==> src/rtl/sobel_column_filter_pkg.sv <==
// sobel_pkg: shared widths, saturation limit and FSM state for the filter.
// Optional build macro used by the filter: SOBEL_ROW_BORDER_EN.
package sobel_pkg;

   localparam int PIX_W_DFLT = 8;
   localparam int GRAD_EXTRA = 3;
   localparam int GRAD_W     = PIX_W_DFLT + GRAD_EXTRA;
   localparam int SAT_MAX    = (1 << PIX_W_DFLT) - 1;

   typedef enum logic {
      RUN   = 1'b0,
      FLUSH = 1'b1
   } state_e;

   function automatic int grad_w(input int pix_w);
      return pix_w + GRAD_EXTRA;
   endfunction

endpackage

==> src/rtl/sobel_column_filter_if.sv <==
// FIFO-side signals of the sobel column filter.
// slave = filter side, master = FIFO/environment side.
interface sobel_column_filter_if
   import sobel_pkg::*;
#(
   parameter int PIX_W = PIX_W_DFLT
);

   logic [3*PIX_W-1:0] in_dout;
   logic               in_empty;
   logic               in_rd_en;
   logic [PIX_W-1:0]   out_din;
   logic               out_full;
   logic               out_wr_en;
   logic               frame_done;

   modport master (
      output in_dout, in_empty, out_full,
      input  in_rd_en, out_din, out_wr_en, frame_done
   );

   modport slave (
      input  in_dout, in_empty, out_full,
      output in_rd_en, out_din, out_wr_en, frame_done
   );

endinterface

==> src/rtl/sobel_column_filter_kernel.sv <==
// sobel_kernel: combinational 3x3 Sobel, |Gx|+|Gy| saturated to PIX_W bits.
// Columns: col0 oldest, col2 newest; lane0 top row, lane2 bottom row.
module sobel_kernel
   import sobel_pkg::*;
#(
   parameter int PIX_W = PIX_W_DFLT
) (
   input  logic [3*PIX_W-1:0] col0_i,
   input  logic [3*PIX_W-1:0] col1_i,
   input  logic [3*PIX_W-1:0] col2_i,
   output logic [PIX_W-1:0]   mag_o
);

   localparam int GW = grad_w(PIX_W);

   typedef logic signed [GW-1:0] grad_t;

   function automatic grad_t px(
      input logic [3*PIX_W-1:0] col,
      input int                 lane
   );
      return grad_t'({{GRAD_EXTRA{1'b0}}, col[lane*PIX_W +: PIX_W]});
   endfunction

   grad_t         gx;
   grad_t         gy;
   logic [GW-1:0] ax;
   logic [GW-1:0] ay;
   logic [GW-1:0] sum;

   // The centre pixel carries no weight in either gradient.
   logic unused_center;
   assign unused_center = ^col1_i[2*PIX_W-1:PIX_W];

   // Gradients, absolute values and saturated magnitude.
   always_comb begin
      gx = (px(col2_i, 0) + (px(col2_i, 1) <<< 1) + px(col2_i, 2))
         - (px(col0_i, 0) + (px(col0_i, 1) <<< 1) + px(col0_i, 2));
      gy = (px(col0_i, 0) + (px(col1_i, 0) <<< 1) + px(col2_i, 0))
         - (px(col0_i, 2) + (px(col1_i, 2) <<< 1) + px(col2_i, 2));
      ax = gx[GW-1] ? -gx : gx;
      ay = gy[GW-1] ? -gy : gy;
      sum = ax + ay;
      mag_o = (sum[GW-1:PIX_W] != '0) ? {PIX_W{1'b1}} : sum[PIX_W-1:0];
   end

endmodule

==> src/rtl/sobel_column_filter.sv <==
// sobel_column_filter: column-streaming 3x3 Sobel magnitude stage.
// Build macro SOBEL_ROW_BORDER_EN zeroes every output of the first/last row.
module sobel_column_filter
   import sobel_pkg::*;
#(
   parameter int WIDTH  = 720,
   parameter int HEIGHT = 540,
   parameter int PIX_W  = PIX_W_DFLT
) (
   input  logic                  clock,
   input  logic                  reset,
   sobel_column_filter_if.slave  bus
);

   localparam int CW = $clog2(WIDTH);
   localparam int RW = (HEIGHT > 1) ? $clog2(HEIGHT) : 1;
   localparam int LW = 3 * PIX_W;

   localparam logic [CW-1:0] COL_LAST = CW'(WIDTH - 1);
   localparam logic [CW-1:0] COL_ONE  = CW'(1);
   localparam logic [RW-1:0] ROW_LAST = RW'(HEIGHT - 1);

   state_e           state_q, state_d;
   logic [CW-1:0]    col_q, col_d;
   logic [RW-1:0]    row_q, row_d;
   logic [LW-1:0]    w1_q, w1_d;
   logic [LW-1:0]    w2_q, w2_d;
   logic             out_valid_q, out_valid_d;
   logic [PIX_W-1:0] out_data_q, out_data_d;
   logic             out_last_q, out_last_d;

   logic             stage_free;
   logic             pop;
   logic             write;
   logic             load;
   logic             zero_row;
   logic [PIX_W-1:0] mag;
   logic [PIX_W-1:0] load_val;

   sobel_kernel #(
      .PIX_W (PIX_W)
   ) u_kernel (
      .col0_i (w1_q),
      .col1_i (w2_q),
      .col2_i (bus.in_dout),
      .mag_o  (mag)
   );

   assign write      = out_valid_q & ~bus.out_full;
   assign stage_free = ~out_valid_q | ~bus.out_full;
   assign pop        = (state_q == RUN) & ~bus.in_empty & stage_free;

   assign bus.in_rd_en   = pop;
   assign bus.out_wr_en  = write;
   assign bus.out_din    = out_data_q;
   assign bus.frame_done = write & out_last_q;

`ifdef SOBEL_ROW_BORDER_EN
   assign zero_row = (row_q == '0) | (row_q == ROW_LAST);
`else
   assign zero_row = 1'b0;
`endif

   // Window shift, column/row stepping and output-register reload.
   always_comb begin
      state_d    = state_q;
      col_d      = col_q;
      row_d      = row_q;
      w1_d       = w1_q;
      w2_d       = w2_q;
      load       = 1'b0;
      load_val   = '0;
      out_last_d = out_last_q;
      unique case (state_q)
         RUN: begin
            if (pop) begin
               w1_d = w2_q;
               w2_d = bus.in_dout;
               if (col_q != '0) begin
                  load = 1'b1;
                  if (col_q != COL_ONE && !zero_row) begin
                     load_val = mag;
                  end
               end
               if (col_q == COL_LAST) begin
                  col_d   = '0;
                  state_d = FLUSH;
               end else begin
                  col_d = col_q + 1'b1;
               end
            end
         end
         FLUSH: begin
            if (stage_free) begin
               load    = 1'b1;
               state_d = RUN;
               if (row_q == ROW_LAST) begin
                  row_d = '0;
               end else begin
                  row_d = row_q + 1'b1;
               end
            end
         end
         default: ;
      endcase
      out_valid_d = load | (out_valid_q & ~write);
      out_data_d  = load ? load_val : out_data_q;
      if (load) begin
         out_last_d = (state_q == FLUSH) & (row_q == ROW_LAST);
      end
   end

   // State, window and output register; reset drops any partial row.
   always_ff @(posedge clock) begin
      if (reset) begin
         state_q     <= RUN;
         col_q       <= '0;
         row_q       <= '0;
         w1_q        <= '0;
         w2_q        <= '0;
         out_valid_q <= 1'b0;
         out_data_q  <= '0;
         out_last_q  <= 1'b0;
      end else begin
         state_q     <= state_d;
         col_q       <= col_d;
         row_q       <= row_d;
         w1_q        <= w1_d;
         w2_q        <= w2_d;
         out_valid_q <= out_valid_d;
         out_data_q  <= out_data_d;
         out_last_q  <= out_last_d;
      end
   end

endmodule

==> src/flat_wrapper.sv <==
// flat-port wrapper written by rule: the top's interface ports become plain ports
module sobel_column_filter_flat import sobel_pkg::*;
#(
   parameter int WIDTH  = 720,
   parameter int HEIGHT = 540,
   parameter int PIX_W  = PIX_W_DFLT
)
  (clock, reset, bus_in_dout, bus_in_empty, bus_out_full, bus_in_rd_en, bus_out_din, bus_out_wr_en, bus_frame_done);
  sobel_column_filter_if #(.PIX_W(PIX_W)) bus_i ();
  input  logic clock;
  input  logic reset;
  input wire logic [$bits(bus_i.in_dout)-1:0] bus_in_dout;
  input wire logic [$bits(bus_i.in_empty)-1:0] bus_in_empty;
  input wire logic [$bits(bus_i.out_full)-1:0] bus_out_full;
  output wire logic [$bits(bus_i.in_rd_en)-1:0] bus_in_rd_en;
  output wire logic [$bits(bus_i.out_din)-1:0] bus_out_din;
  output wire logic [$bits(bus_i.out_wr_en)-1:0] bus_out_wr_en;
  output wire logic [$bits(bus_i.frame_done)-1:0] bus_frame_done;
  assign bus_i.in_dout = bus_in_dout;
  assign bus_i.in_empty = bus_in_empty;
  assign bus_i.out_full = bus_out_full;
  assign bus_in_rd_en = bus_i.in_rd_en;
  assign bus_out_din = bus_i.out_din;
  assign bus_out_wr_en = bus_i.out_wr_en;
  assign bus_frame_done = bus_i.frame_done;
  sobel_column_filter #(.WIDTH(WIDTH), .HEIGHT(HEIGHT), .PIX_W(PIX_W)) u_core (.clock(clock), .reset(reset), .bus(bus_i));
endmodule
==> config.mk <==
export PLATFORM = ihp-sg13g2
export DESIGN_NAME = sobel_column_filter_flat
export DESIGN_NICKNAME = d
export VERILOG_FILES = /design/src/rtl/sobel_column_filter_pkg.sv /design/src/rtl/sobel_column_filter_if.sv /design/src/rtl/sobel_column_filter_kernel.sv /design/src/rtl/sobel_column_filter.sv /design/src/flat_wrapper.sv
export SDC_FILE = /design/constraint.sdc
export NUM_CORES = 1
export LEC_CHECK = 0
export BUFFER_PORTS_ARGS = -buffer_cell sg13g2_buf_2
export CORE_MARGIN = 22
export CORE_UTILIZATION = 58
export CTS_CLUSTER_DIAMETER = 120
export DETAILED_ROUTE_END_ITERATION = 12
export PLACE_DENSITY = 0.79
export SYNTH_ARGS = -nofsm -noshare
export SYNTH_HDL_FRONTEND = slang
export SYNTH_SLANG_ARGS = --single-unit
==> constraint.sdc <==
create_clock -name clock -period 4 [get_ports clock]
set_input_delay 1 -clock clock [delete_from_list [all_inputs] [get_ports clock]]
set_output_delay 1 -clock clock [all_outputs]
set_load 0.05 [all_outputs]
Word level (Yosys, flattened, before mapping)
Index checks and enable logic that the tools add are counted.
- memories: 0
- bits in latches: 0
- output and inout bits: 11
- memory bits (read-only): 0
- memory bits (writable): 0
- register bits: 79
- input bits: 28
- mux-type cells: 17
- shift-type cells: 0
- $mul: 0
- reductions and logical operators: 4
- bitwise gates (word level): 13
- $add $sub $neg: 15
- eq/ne operators: 3
- div/mod/pow operators: 0
- magnitude comparators: 0
- operators by type and width (cell ; count):
    10-bit by 8-bit adder with 11-bit output ; 4
    8-bit by 9-bit adder with 10-bit output ; 4
    8-bit two-way mux ; 5
    11-bit two-way mux ; 2
    11-bit negator ; 2
    11-bit subtractor ; 2
    10-bit by 1-bit adder with 10-bit output, second input constant ; 2
    10-bit equality test, second input constant ; 2
    10-bit two-way mux ; 2
    11-bit adder ; 1
    10-bit by 1-bit inequality test with 1-bit output, second input constant ; 1
    10-bit nonzero test ; 1
    1-bit AND ; 6
    1-bit two-way mux ; 6
    1-bit NOT ; 5
    1-bit one-hot mux with 2 select lines ; 2
    2-bit AND reduction ; 2
    3-bit nonzero test ; 1
    1-bit OR ; 2

Logic depth before layout (Yosys ltp)
Gate-level depths: netlist of the first run.
- word-level depth: 12
- gate-level depth with buffers: 27
- gate-level depth less buffers: 19

Hierarchy
A second synthesis of the first run with hierarchy kept.
- cells, all modules: 1260
- area, all modules: 15516.2 um2
- modules (own cells, without submodules) (module ; instances ; area an instance (um2) ; cells each ; seq. area each (um2)):
    sobel_kernel ; 1 ; 9149.5 ; 891 ; 0.0
    sobel_column_filter ; 1 ; 6366.7 ; 369 ; 3870.1

Worst setup path before layout of the first run
Ideal clock, no wire load.
- path kind: in2reg
- from: input port bus_in_dout[21]
- to: register u_core.out_data_q[0], in the netlist u_core.bus.out_din[0]
- cell stages on the path: 22
- library setup time: 0.139 ns
- path slack: -0.171 ns
- arrival time: 4.032 ns
- data required time: 3.861 ns
- path through: buf_4 xnor2_1 xnor2_1 buf_4 xnor2_1 xnor2_1 xnor2_1 xor2_1 nor3_2 a21oi_2 a221oi_1 a21oi_2 a21o_1 a221oi_1 nand3_1 a21oi_2 nor4_1 or3_1 buf_2 a221oi_1 nor2_2 a221oi_1
- word-level cells in the longest chain between the ends: 11
- elaborated cells on any way between the ends: 15
- classes of those cells: 7 x add/sub; 7 x mux; 1 x reduce/logical
- RTL lines (what ; line ; RTL):
    start: declaration ; flat_wrapper.sv:12 ; input wire logic [$bits(bus_i.in_dout)-1:0] bus_in_dout;
    10-bit by 8-bit adder with 11-bit output (on tied branches) ; sobel_column_filter_kernel.sv:37, sobel_column_filter_kernel.sv:40 ;
    11-bit subtractor (on tied branches) ; sobel_column_filter_kernel.sv:38, sobel_column_filter_kernel.sv:40 ;
    11-bit negator (on tied branches) ; sobel_column_filter_kernel.sv:41, sobel_column_filter_kernel.sv:42 ;
    11-bit two-way mux (on tied branches) ; sobel_column_filter_kernel.sv:41, sobel_column_filter_kernel.sv:42 ;
    11-bit adder (*) ; sobel_column_filter_kernel.sv:43 ; sum = ax + ay;
    3-bit nonzero test ; sobel_column_filter_kernel.sv:44 ; mag_o = (sum[GW-1:PIX_W] != '0) ? {PIX_W{1'b1}} : sum[PIX_W-1:0];
    8-bit two-way mux (*) ; sobel_column_filter_kernel.sv:44 ;
    8-bit two-way mux (*) ; sobel_column_filter.sv:81 ; if (col_q != COL_ONE && !zero_row) begin
    8-bit two-way mux (*) ; sobel_column_filter.sv:79 ; if (col_q != '0) begin
    8-bit two-way mux (*) ; sobel_column_filter.sv:76 ; if (pop) begin
    8-bit two-way mux (*) ; sobel_column_filter.sv:74 ; unique case (state_q)
    end signal: assignment ; sobel_column_filter.sv:131 ; out_data_q <= out_data_d;
    end: declaration ; sobel_column_filter.sv:29 ; logic [PIX_W-1:0] out_data_q, out_data_d;
Mark *: on every way between the ends. The rest lies on a longest branch, timed or not.
A chain may end at the register's enable or synchronous reset.

Worst setup path in the final report of the first run
- from: input port bus_in_dout[20]
- to: register u_core.out_data_q[4], in the netlist u_core.bus.out_din[4]
The elaborated chain is that of the path after synthesis.

==> flow_summary.json, run 1 <==
{
  "leakage_nw": 581,
  "status": "finished with violations",
  "track_usage_pct": 9.44,
  "critPathSlowestCell": "nand3_1",
  "vias": 9319,
  "finalClockSkew_ps": 10.8,
  "yosysTopAreaCell": "dfrbpq_1",
  "period_needed_ps": 3990,
  "placed_area_mm2": 0.0176,
  "pre_cts_slack_ps": -292,
  "slew_headroom_pct": 83.5,
  "stdcell_count": 1582,
  "fin_crit_sh_pct": 99.7,
  "path_clk_slew_ps": 30,
  "ys_seq_area_share_pct": 24.5,
  "die_area_mm2": 0.0437,
  "grt_pass1_wl_um": 51300,
  "drt-total-wl_um": 31300,
  "max_cap_violations": 0,
  "syn-cell-area_mm2": 0.0158,
  "cts_buffer_depth": 2,
  "wl_metal4_um": 1310,
  "coreArea_mm2": 0.0268,
  "cts_sinks": 79,
  "utilization_pct": 70.2,
  "worst_slack_ps": 12.9,
  "synth_cell_type_count": 35,
  "nets": 1611,
  "numCtsBuffers": 17,
  "wirelength_metal2_um": 16800,
  "cts_tree": "done",
  "violations": "fanout limit",
  "synthToLayoutAreaGrowth_pct": 18.9,
  "path_max_fanout": 6,
  "yosysTopAreaCellShare_pct": 24.5,
  "finalPower_mw": 4.43,
  "rows": 43,
  "first_global_vias": 8928,
  "crit_buf_inv": 6,
  "drt_iter0_markers": 543,
  "hp-class": "reg2reg",
  "numPlacedInstances": 1531,
  "synth_cells": 1275,
  "critical_path.top_delay_family": "simple AND/OR/NAND/NOR gates",
  "cpPeakStageDelay_ps": 210,
  "end_kind": "flop",
  "ios": 39,
  "worst_ep_required_time_ps": 4150,
  "root_buffer": "buf_8",
  "tapCellCount": 0,
  "gp_congestion": 0.498,
  "syn_area_per_cell_um2": 12.4,
  "num_antenna_cells": 0,
  "rsz0062_at_grt": "yes",
  "ys_ff_latch": 79,
  "start_util_pct": 59.1,
  "grt_max_degree": 17,
  "post_drt_wl_per_cell_um": 19.8,
  "finalInstanceArea_mm2": 0.0188,
  "fp.dieH_um": 209,
  "cp.arrival_ps": 4140,
  "ant_nets": 0,
  "drive_above_1_share_pct": 7.21,
  "cts_htree_levels": 4,
  "setup-violations-final": 0,
  "antenna_found_initial": 0,
  "vdd_drop_max_uv": 14900,
  "worst-setup-path-type": "in2reg",
  "place_hpwl_um": 24800,
  "clock_latency_ps": 310,
  "io_buffers": 38,
  "power.density_mw_per_mm2": 236,
  "ys_warn_count": 1,
  "post_drt_via_cell_ratio": 5.89,
  "fmax_mhz": 251,
  "highest_layer": "Metal4",
  "grt-ovfl-total": 0,
  "synth_area_leaders": "dfrbpq_1 (24%), xnor2_1 (13%), nand2_1 (9.0%)",
  "tightest_slew_ps": 414,
  "die_x_um": 209,
  "route.detailed.drc": 0,
  "drv_fanout": 1,
  "dr_wl_metal3_um": 13200,
  "hold_viol": 0,
  "firstDrtPassIters": 5,
  "slew_viol_final": 0,
  "start_kind": "primary input"
}
## sequential cells by signal (all words and copies together), names as in the netlist
signal / flops
u_core.w2_q: 24
u_core.w1_q: 24
u_core.out_last_q: 1
u_core.state_q: 1
u_core.bus.out_din: 8
u_core.out_valid_q: 1
u_core.row_q: 10
u_core.col_q: 10
## cell families after synthesis
family | synth area share (%)
and+or+nand+nor | 30.9
other | 0.0459
buffers and inverters | 7.09
AOI/OAI and AO/OA | 19.3
DFF | 24.5
muxes | 0.689
xor gates and xnor gates | 17.5
## per-layer routing
metal / GRT usage [%] / up-vias
Metal5: 0 / -
Metal4: 0.0598 / 0
Metal3: 14.6 / 266
Metal2: 24.1 / 4129
Metal1: - / 4924
## stage by stage
step | hold WS, ps | setup TNS [ps]
after global placement | 277 | -1160
after CTS | 288 | 0
after global routing | 307 | -1230
final | 289 | 0
after detailed placement | 283 | -2040
after floorplan | 273 | -852
## synthesized netlist by cell type, drive strengths merged
cell,number
a21o,35
a21oi,129
a221oi,27
a22oi,23
and2,41
and3,18
and4,9
buf,107
dfrbpq,79
inv,27
mux2,6
nand2,196
nand2b,23
nand3,51
nand3b,6
nand4,18
nor2,98
nor2b,22
nor3,27
nor4,18
o21ai,84
or2,26
or3,10
or4,3
tiehi,1
xnor2,143
xor2,48
## placed cells by master, fill, tap and decap left out
cell type	Yosys	layout
tiehi	1	79
a22oi_1	23	23
nand2_2	1	4
buf_8	6	4
inv_1	27	28
a221oi_1	27	27
or2_1	26	25
a21o_1	35	35
and4_1	9	9
buf_16	0	17
nor2b_1	22	22
a21oi_2	5	10
nor3_2	1	5
nand2_1	195	192
nand2b_1	23	23
or3_1	10	10
nand3b_1	6	6
nor3_1	26	22
buf_4	8	3
buf_1	70	250
and2_1	41	40
nand4_1	18	18
nor4_1	17	14
and3_1	18	18
o21ai_1	84	84
xor2_1	48	48
nor2_1	97	94
mux2_1	6	6
dfrbpq_1	79	79
or4_1	3	3
xnor2_1	143	143
nand3_1	51	51
and2_2	0	1
buf_2	23	61
nor2_2	1	4
a21oi_1	124	119
nor4_2	1	4
or2_2	0	1
## worst min-delay path: stages, from the launching register on
cell      delay [ps]
dfrbpq_1         170
nand2_1           30
a21oi_1           50
## final cells by class
cell class / count / area [um2]
Tie cell: 79 / 573
Inverter: 27 / 147
Multi-Input combinational cell: 1061 / 10900
Sequential cell: 79 / 3870
Fill cell: 1439 / 7970
Clock buffer: 17 / 749
Clock inverter: 1 / 5.44
Timing Repair Buffer: 318 / 2530
## report_power, final
group          switching, mW  internal, mW
registers             0.0231          1.11
logic                   1.35          1.08
clock network          0.275         0.600
total                   1.65          2.79
## repair_timing
action                                  CTS  global route
gates resized for setup                   0            32
hold buffers                              0             0
endpoints found under the setup margin    0             8
setup buffers                             0            33
## final timing paths
kind | from | end | slack (ps) | depth (start not counted)
setup / recovery | bus_in_dout[20] | u_core.bus.out_din[4] | 10 | 25
hold / removal | u_core.w2_q[10] | u_core.w1_q[10] | 290 | 2
setup reg to reg | u_core.w1_q[5] | u_core.bus.out_din[4] | 420 | 24
hold reg to reg | u_core.w2_q[10] | u_core.w1_q[10] | 290 | 2
Note: power is estimated with default switching activity, not from simulation.
==> inputs of run 2 (changes only) <==
- SETUP_SLACK_MARGIN: unset -> 0.3
==> flow_summary.json, run 2 (synthesis gave the netlist of run 1 again) <==
{
  "fmax_mhz": 244,
  "gp_congestion": 0.493,
  "utilization_pct": 74.3,
  "fin_hold_ws_ps": 293,
  "coreArea_mm2": 0.0268,
  "r2r_end": "u_core.bus.out_din[5]",
  "cts_sinks": 79,
  "grt_max_degree": 17,
  "root_buffer": "buf_8",
  "reg_top3": "u_core.w1_q x24, u_core.w2_q x24",
  "path_max_fanout": 5,
  "hold_viol": 0,
  "vias": 10100,
  "grt_use_metal2_pct": 29.4,
  "post_drt_wl_per_cell_um": 20.9,
  "tapCellCount": 0,
  "use_metal3_pct": 13.6,
  "vdd_drop_max_uv": 11400,
  "layout_commonest_cell": "buf_1",
  "clock_latency_ps": 300,
  "numPlacedInstances": 1549,
  "drive_above_1_share_pct": 8.50,
  "first_global_vias": 9279,
  "path_clk_slew_ps": 30,
  "slew_headroom_pct": 86.1,
  "ios": 39,
  "top_usage_layer": "Metal2",
  "worst_ep_required_time_ps": 4150,
  "final_cell_mix": "buf_1 (339), nand2_1 (190), xnor2_1 (143), a21oi_1 (120), nor2_1 (93)",
  "hold_depth": 2,
  "track_usage_pct": 10.5,
  "place_hpwl_um": 25700,
  "route.detailed.drc": 0,
  "cts_buffer_depth": 2,
  "io_buffers": 38,
  "setup-violations-final": 8,
  "hp-class": "reg2reg",
  "cpPeakStageDelay_ps": 220,
  "crit_buf_inv": 7,
  "hp-start": "u_core.w2_q[11]",
  "r2r_cells": 23,
  "post_drt_via_cell_ratio": 5.96,
  "die_area_mm2": 0.0437,
  "finalPower_mw": 4.81,
  "rsz0062_at_grt": "yes",
  "cp.arrival_ps": 4250,
  "die_x_um": 209,
  "num_antenna_cells": 0,
  "timing.rr.start": "u_core.w1_q[7]",
  "violations": "fanout limit, setup timing",
  "rows": 43,
  "num-fill-cells": 1276,
  "ant_nets": 0,
  "fp.dieH_um": 209,
  "hold_end": "u_core.w1_q[11]",
  "start_util_pct": 59.1,
  "critical_path.top_delay_family": "compound AO/OA/AOI/OAI gates",
  "critPathSlowestCell": "a221oi_1",
  "worst-setup-path-type": "in2reg",
  "grt-ovfl-total": 0,
  "start_kind": "primary input",
  "grt_pass1_wl_um": 56400,
  "cts_htree_levels": 4,
  "fin_crit_sh_pct": 102,
  "drt-total-wl_um": 35300,
  "firstDrtPassIters": 6,
  "critPathMostFrequentCell": "buf_2",
  "nets": 1723,
  "reg2reg_slack_ps": 230,
  "finalClockSkew_ps": 6.97,
  "drt_iter0_markers": 726,
  "period_needed_ps": 4100,
  "antenna_found_initial": 0,
  "cts_tree": "done",
  "metal4_usage_pct": 0.967,
  "leakage_nw": 553,
  "slew_viol_final": 0,
  "max_cap_violations": 0,
  "tns_ps": -493,
  "numCtsBuffers": 17,
  "status": "finished with violations",
  "drv_fanout": 1,
  "synthToLayoutAreaGrowth_pct": 25.7,
  "stdcell_count": 1694,
  "end_kind": "flop",
  "power.density_mw_per_mm2": 242,
  "tightest_slew_ps": 347,
  "worst_slack_ps": -98.5
}
-- run 2: cell count changes in the layout (fill, tap and decap cells not counted), moves of 2 or more --
| cell | previous run | this run |
|---|---|---|
| buf_1 | 250 | 339 |
| buf_2 | 61 | 77 |
| nand2_1 | 192 | 190 |
| nor4_1 | 14 | 10 |
| buf_8 | 4 | 8 |
| buf_16 | 17 | 20 |
| nor4_2 | 4 | 8 |
| nand2_2 | 4 | 6 |
-- run 2: how the worst max path moves through the flow --
stage,from,slack (ps),depth (start not counted),to
3_5_place_dp,bus_in_dout[22],-260,20,u_core.bus.out_din[5]
2_1_floorplan,bus_in_dout[4],-140,22,u_core.bus.out_din[0]
3_3_place_gp,bus_in_dout[20],-30,24,u_core.bus.out_din[6]
6_report,bus_in_dout[1],-100,26,u_core.bus.out_din[5]
4_1_cts,bus_in_dout[1],200,23,u_core.bus.out_din[5]
5_1_grt,bus_in_dout[20],-300,25,u_core.bus.out_din[5]
-- run 2: power by group --
group / internal (mW) / switching, mW / total (mW)
registers: 1.11 / 0.0239 / 1.13
logic: 1.26 / 1.54 / 2.80
clock network: 0.599 / 0.275 / 0.874
total: 2.97 / 1.84 / 4.81
-- run 2: repair_timing --
item                                    CTS  global route
resized for setup                        41            29
hold buffers                              0             0
hold endpoints to repair                  0             0
pin swaps                                90            63
setup buffers                            97            30
endpoints found under the setup margin    8             8
-- run 2: per-stage QoR --
| step | area [um2] | setup WS, ps |
|---|---|---|
| after detailed placement | 17700 | -256 |
| after CTS | 19500 | 196 |
| final | 19900 | -98.5 |
| after global routing | 19900 | -297 |
| after floorplan | 16500 | -145 |
| after global placement | 17700 | -32.8 |
-- run 2: worst register-to-register path, stage delays in order, from the launching register on --
cell      delay (ps)
dfrbpq_1         180
buf_1            180
xor2_1           160
xnor2_1          210
nand2b_1         120
a221oi_1          70
nor3_1           160
xnor2_1          190
nor2b_1          190
nor2b_1          180
a221oi_1         110
a22oi_1          100
buf_2            130
buf_1             80
a221oi_1          80
o21ai_1          170
buf_1            110
nand3_1          190
a21oi_2          210
nor4_2            90
or3_1            190
a221oi_1         220
nor2_2           120
a221oi_1         170
-- run 2: layer usage --
metal,vias up,share of wire (%),wire [um]
Metal3,487,37,12900
Metal4,4,9.1,3200
Metal5,-,0.037,13
Metal2,4450,54,19200
Metal1,5154,-,-
-- run 2: area by class of cell --
class	count	area [um2]	area share, %
Timing Repair Buffer	430	3550	17.9
Tie cell	79	573	2.89
Inverter	27	147	0.740
Clock buffer	17	749	3.77
Clock inverter	1	5.44	0.0274
Multi-Input combinational cell	1061	11000	55.2
Sequential cell	79	3870	19.5
==> inputs of run 3 (changes only) <==
- PLACE_DENSITY: 0.79 -> 0.8
==> flow_summary.json, run 3 (synthesis gave the netlist of run 1 again) <==
{
  "final_cell_mix": "buf_1 (281), nand2_1 (192), xnor2_1 (143), a21oi_1 (117), nor2_1 (92)",
  "numCtsBuffers": 17,
  "critPathLaunch": "bus_in_dout[2]",
  "root_buffer": "buf_8",
  "rows": 43,
  "slew_headroom_pct": 87.0,
  "track_usage_pct": 9.87,
  "stdcell_count": 1624,
  "ant_nets": 0,
  "fmax_mhz": 242,
  "place_hpwl_um": 25000,
  "max_cap_violations": 0,
  "antenna_found_initial": 0,
  "seqPwrFrac_pct": 24.0,
  "top_usage_layer": "Metal2",
  "hold_viol": 0,
  "hp-start": "u_core.w2_q[11]",
  "status": "finished with violations",
  "io_buffers": 38,
  "seq_area_mm2": 0.00387,
  "p_sw_mw": 1.80,
  "start_kind": "primary input",
  "p_int_mw": 2.92,
  "num-fill-cells": 1316,
  "finalInstanceArea_mm2": 0.0193,
  "layout_commonest_cell": "buf_1",
  "finalClockSkew_ps": 14.7,
  "grt_max_degree": 17,
  "period_needed_ps": 4140,
  "rsz0062_at_grt": "yes",
  "ios": 39,
  "tapCellCount": 0,
  "worst_ep_required_time_ps": 4160,
  "cts_buffer_depth": 2,
  "finalPower_mw": 4.72,
  "pwr-share-comb_pct": 57.4,
  "clock_latency_ps": 310,
  "worst_slack_ps": -139,
  "multiInputGateArea_mm2": 0.0110,
  "drt-total-wl_um": 33400,
  "fin_crit_sh_pct": 103,
  "leakage_nw": 579,
  "cts_sinks": 79,
  "vdd_drop_max_uv": 17600,
  "pre_cts_slack_ps": -283,
  "tightest_slew_ps": 325,
  "sw_frac_of_total_pct": 38.2,
  "start_util_pct": 59.1,
  "die_x_um": 209,
  "synthToLayoutAreaGrowth_pct": 21.9,
  "cp.arrival_ps": 4300,
  "grt_use_metal2_pct": 26.8,
  "hp-class": "reg2reg",
  "worst-setup-path-type": "in2reg",
  "fp.dieH_um": 209,
  "die_area_mm2": 0.0437,
  "route.detailed.drc": 0,
  "grt_pass1_wl_um": 53300,
  "slew_viol_final": 0,
  "vias": 9789,
  "coreArea_mm2": 0.0268,
  "violations": "fanout limit, setup timing",
  "cts_htree_levels": 4,
  "end_kind": "flop",
  "metal4_usage_pct": 0.648,
  "num_antenna_cells": 0,
  "power.density_mw_per_mm2": 245,
  "drt_iter0_markers": 598,
  "firstDrtPassIters": 5,
  "path_clk_slew_ps": 30,
  "post_drt_via_cell_ratio": 6.03,
  "drv_fanout": 1,
  "post_drt_wl_per_cell_um": 20.5,
  "reg_top3": "u_core.w1_q x24, u_core.w2_q x24",
  "use_metal3_pct": 13.6,
  "cts_tree": "done",
  "nets": 1653,
  "grt-ovfl-total": 0,
  "path_max_fanout": 6,
  "setup-violations-final": 8,
  "gp_congestion": 0.488,
  "numPlacedInstances": 1552,
  "postCtsHoldBufs": 0,
  "first_global_vias": 9059,
  "p_clk_share_pct": 18.6,
  "placed_area_mm2": 0.0178,
  "timing.rr.start": "u_core.w1_q[19]",
  "drive_above_1_share_pct": 8.00
}
==> run 3: changes by cell type in the layout (fill, tap and decap cells not counted), moves of 2 or more <==
cell	change
nand2_2	-2
buf_4	-3
nor4_1	+2
a21oi_1	-3
nand2_1	+2
nor4_2	-2
buf_1	-58
buf_2	-8
a21oi_2	+3
==> run 3: routing by layer <==
layer | up-vias | routed length, um
Metal5 | - | 53
Metal4 | 4 | 2470
Metal3 | 424 | 12800
Metal2 | 4357 | 18100
Metal1 | 5004 | -
==> run 3: critical path, stage by stage <==
cell      delay, ps
buf_2            80
xor2_1          110
xnor2_1         140
o21ai_1         130
buf_2           130
nand3_1          90
a21o_1          180
or4_1           240
nand3_1          90
a21oi_2          50
a221oi_1        170
a22oi_1         110
buf_8           110
a21o_1          110
a221oi_1        230
buf_1           130
nand3_1         160
a21oi_2         210
nor3_2           90
or3_1           190
a221oi_1        210
buf_1           130
nor2_2           60
a221oi_1        130
==> run 3: final timing paths <==
kind	endpoint	slack [ps]	cells after the start
hold / removal	u_core.w1_q[11]	290	2
setup reg to reg	u_core.bus.out_din[0]	220	22
hold reg to reg	u_core.w1_q[11]	290	2
setup / recovery	u_core.bus.out_din[0]	-140	24
==> run 3: timing repair <==
item,4_1_cts,5_1_grt
setup buffers,37,17
setup endpoints to repair,8,8
pin swaps,49,46
gates resized for setup,16,32
==> run 3: layout make-up <==
cell class	count	share of cell area, %
multi-input cells	1061	56.9
inverters	27	0.763
clock buffers	17	3.89
clock inverters	1	0.0282
tie cells	79	2.98
repair buffers	360	15.4
flip-flops and latches	79	20.1
==> run 3: power groups by stage <==
stage	Combinational, mW	Sequential [mW]	Clock [mW]
after floorplan	1.66	1.14	0
after global routing	2.95	1.14	0.922
final	2.71	1.13	0.877
after CTS	2.51	1.13	0.888
after detailed placement	2.30	1.14	0
after global placement	2.25	1.14	0
==> run 3: metrics by stage <==
stage | util (%) | hold WS, ps | TNS (ps)
5_1_grt | 72.0 | 312 | -2060
4_1_cts | 70.7 | 290 | 0
6_report | 72.0 | 292 | -949
3_3_place_gp | 66.4 | 280 | -1020
2_1_floorplan | - | 273 | -792
3_5_place_dp | 66.4 | 282 | -1980
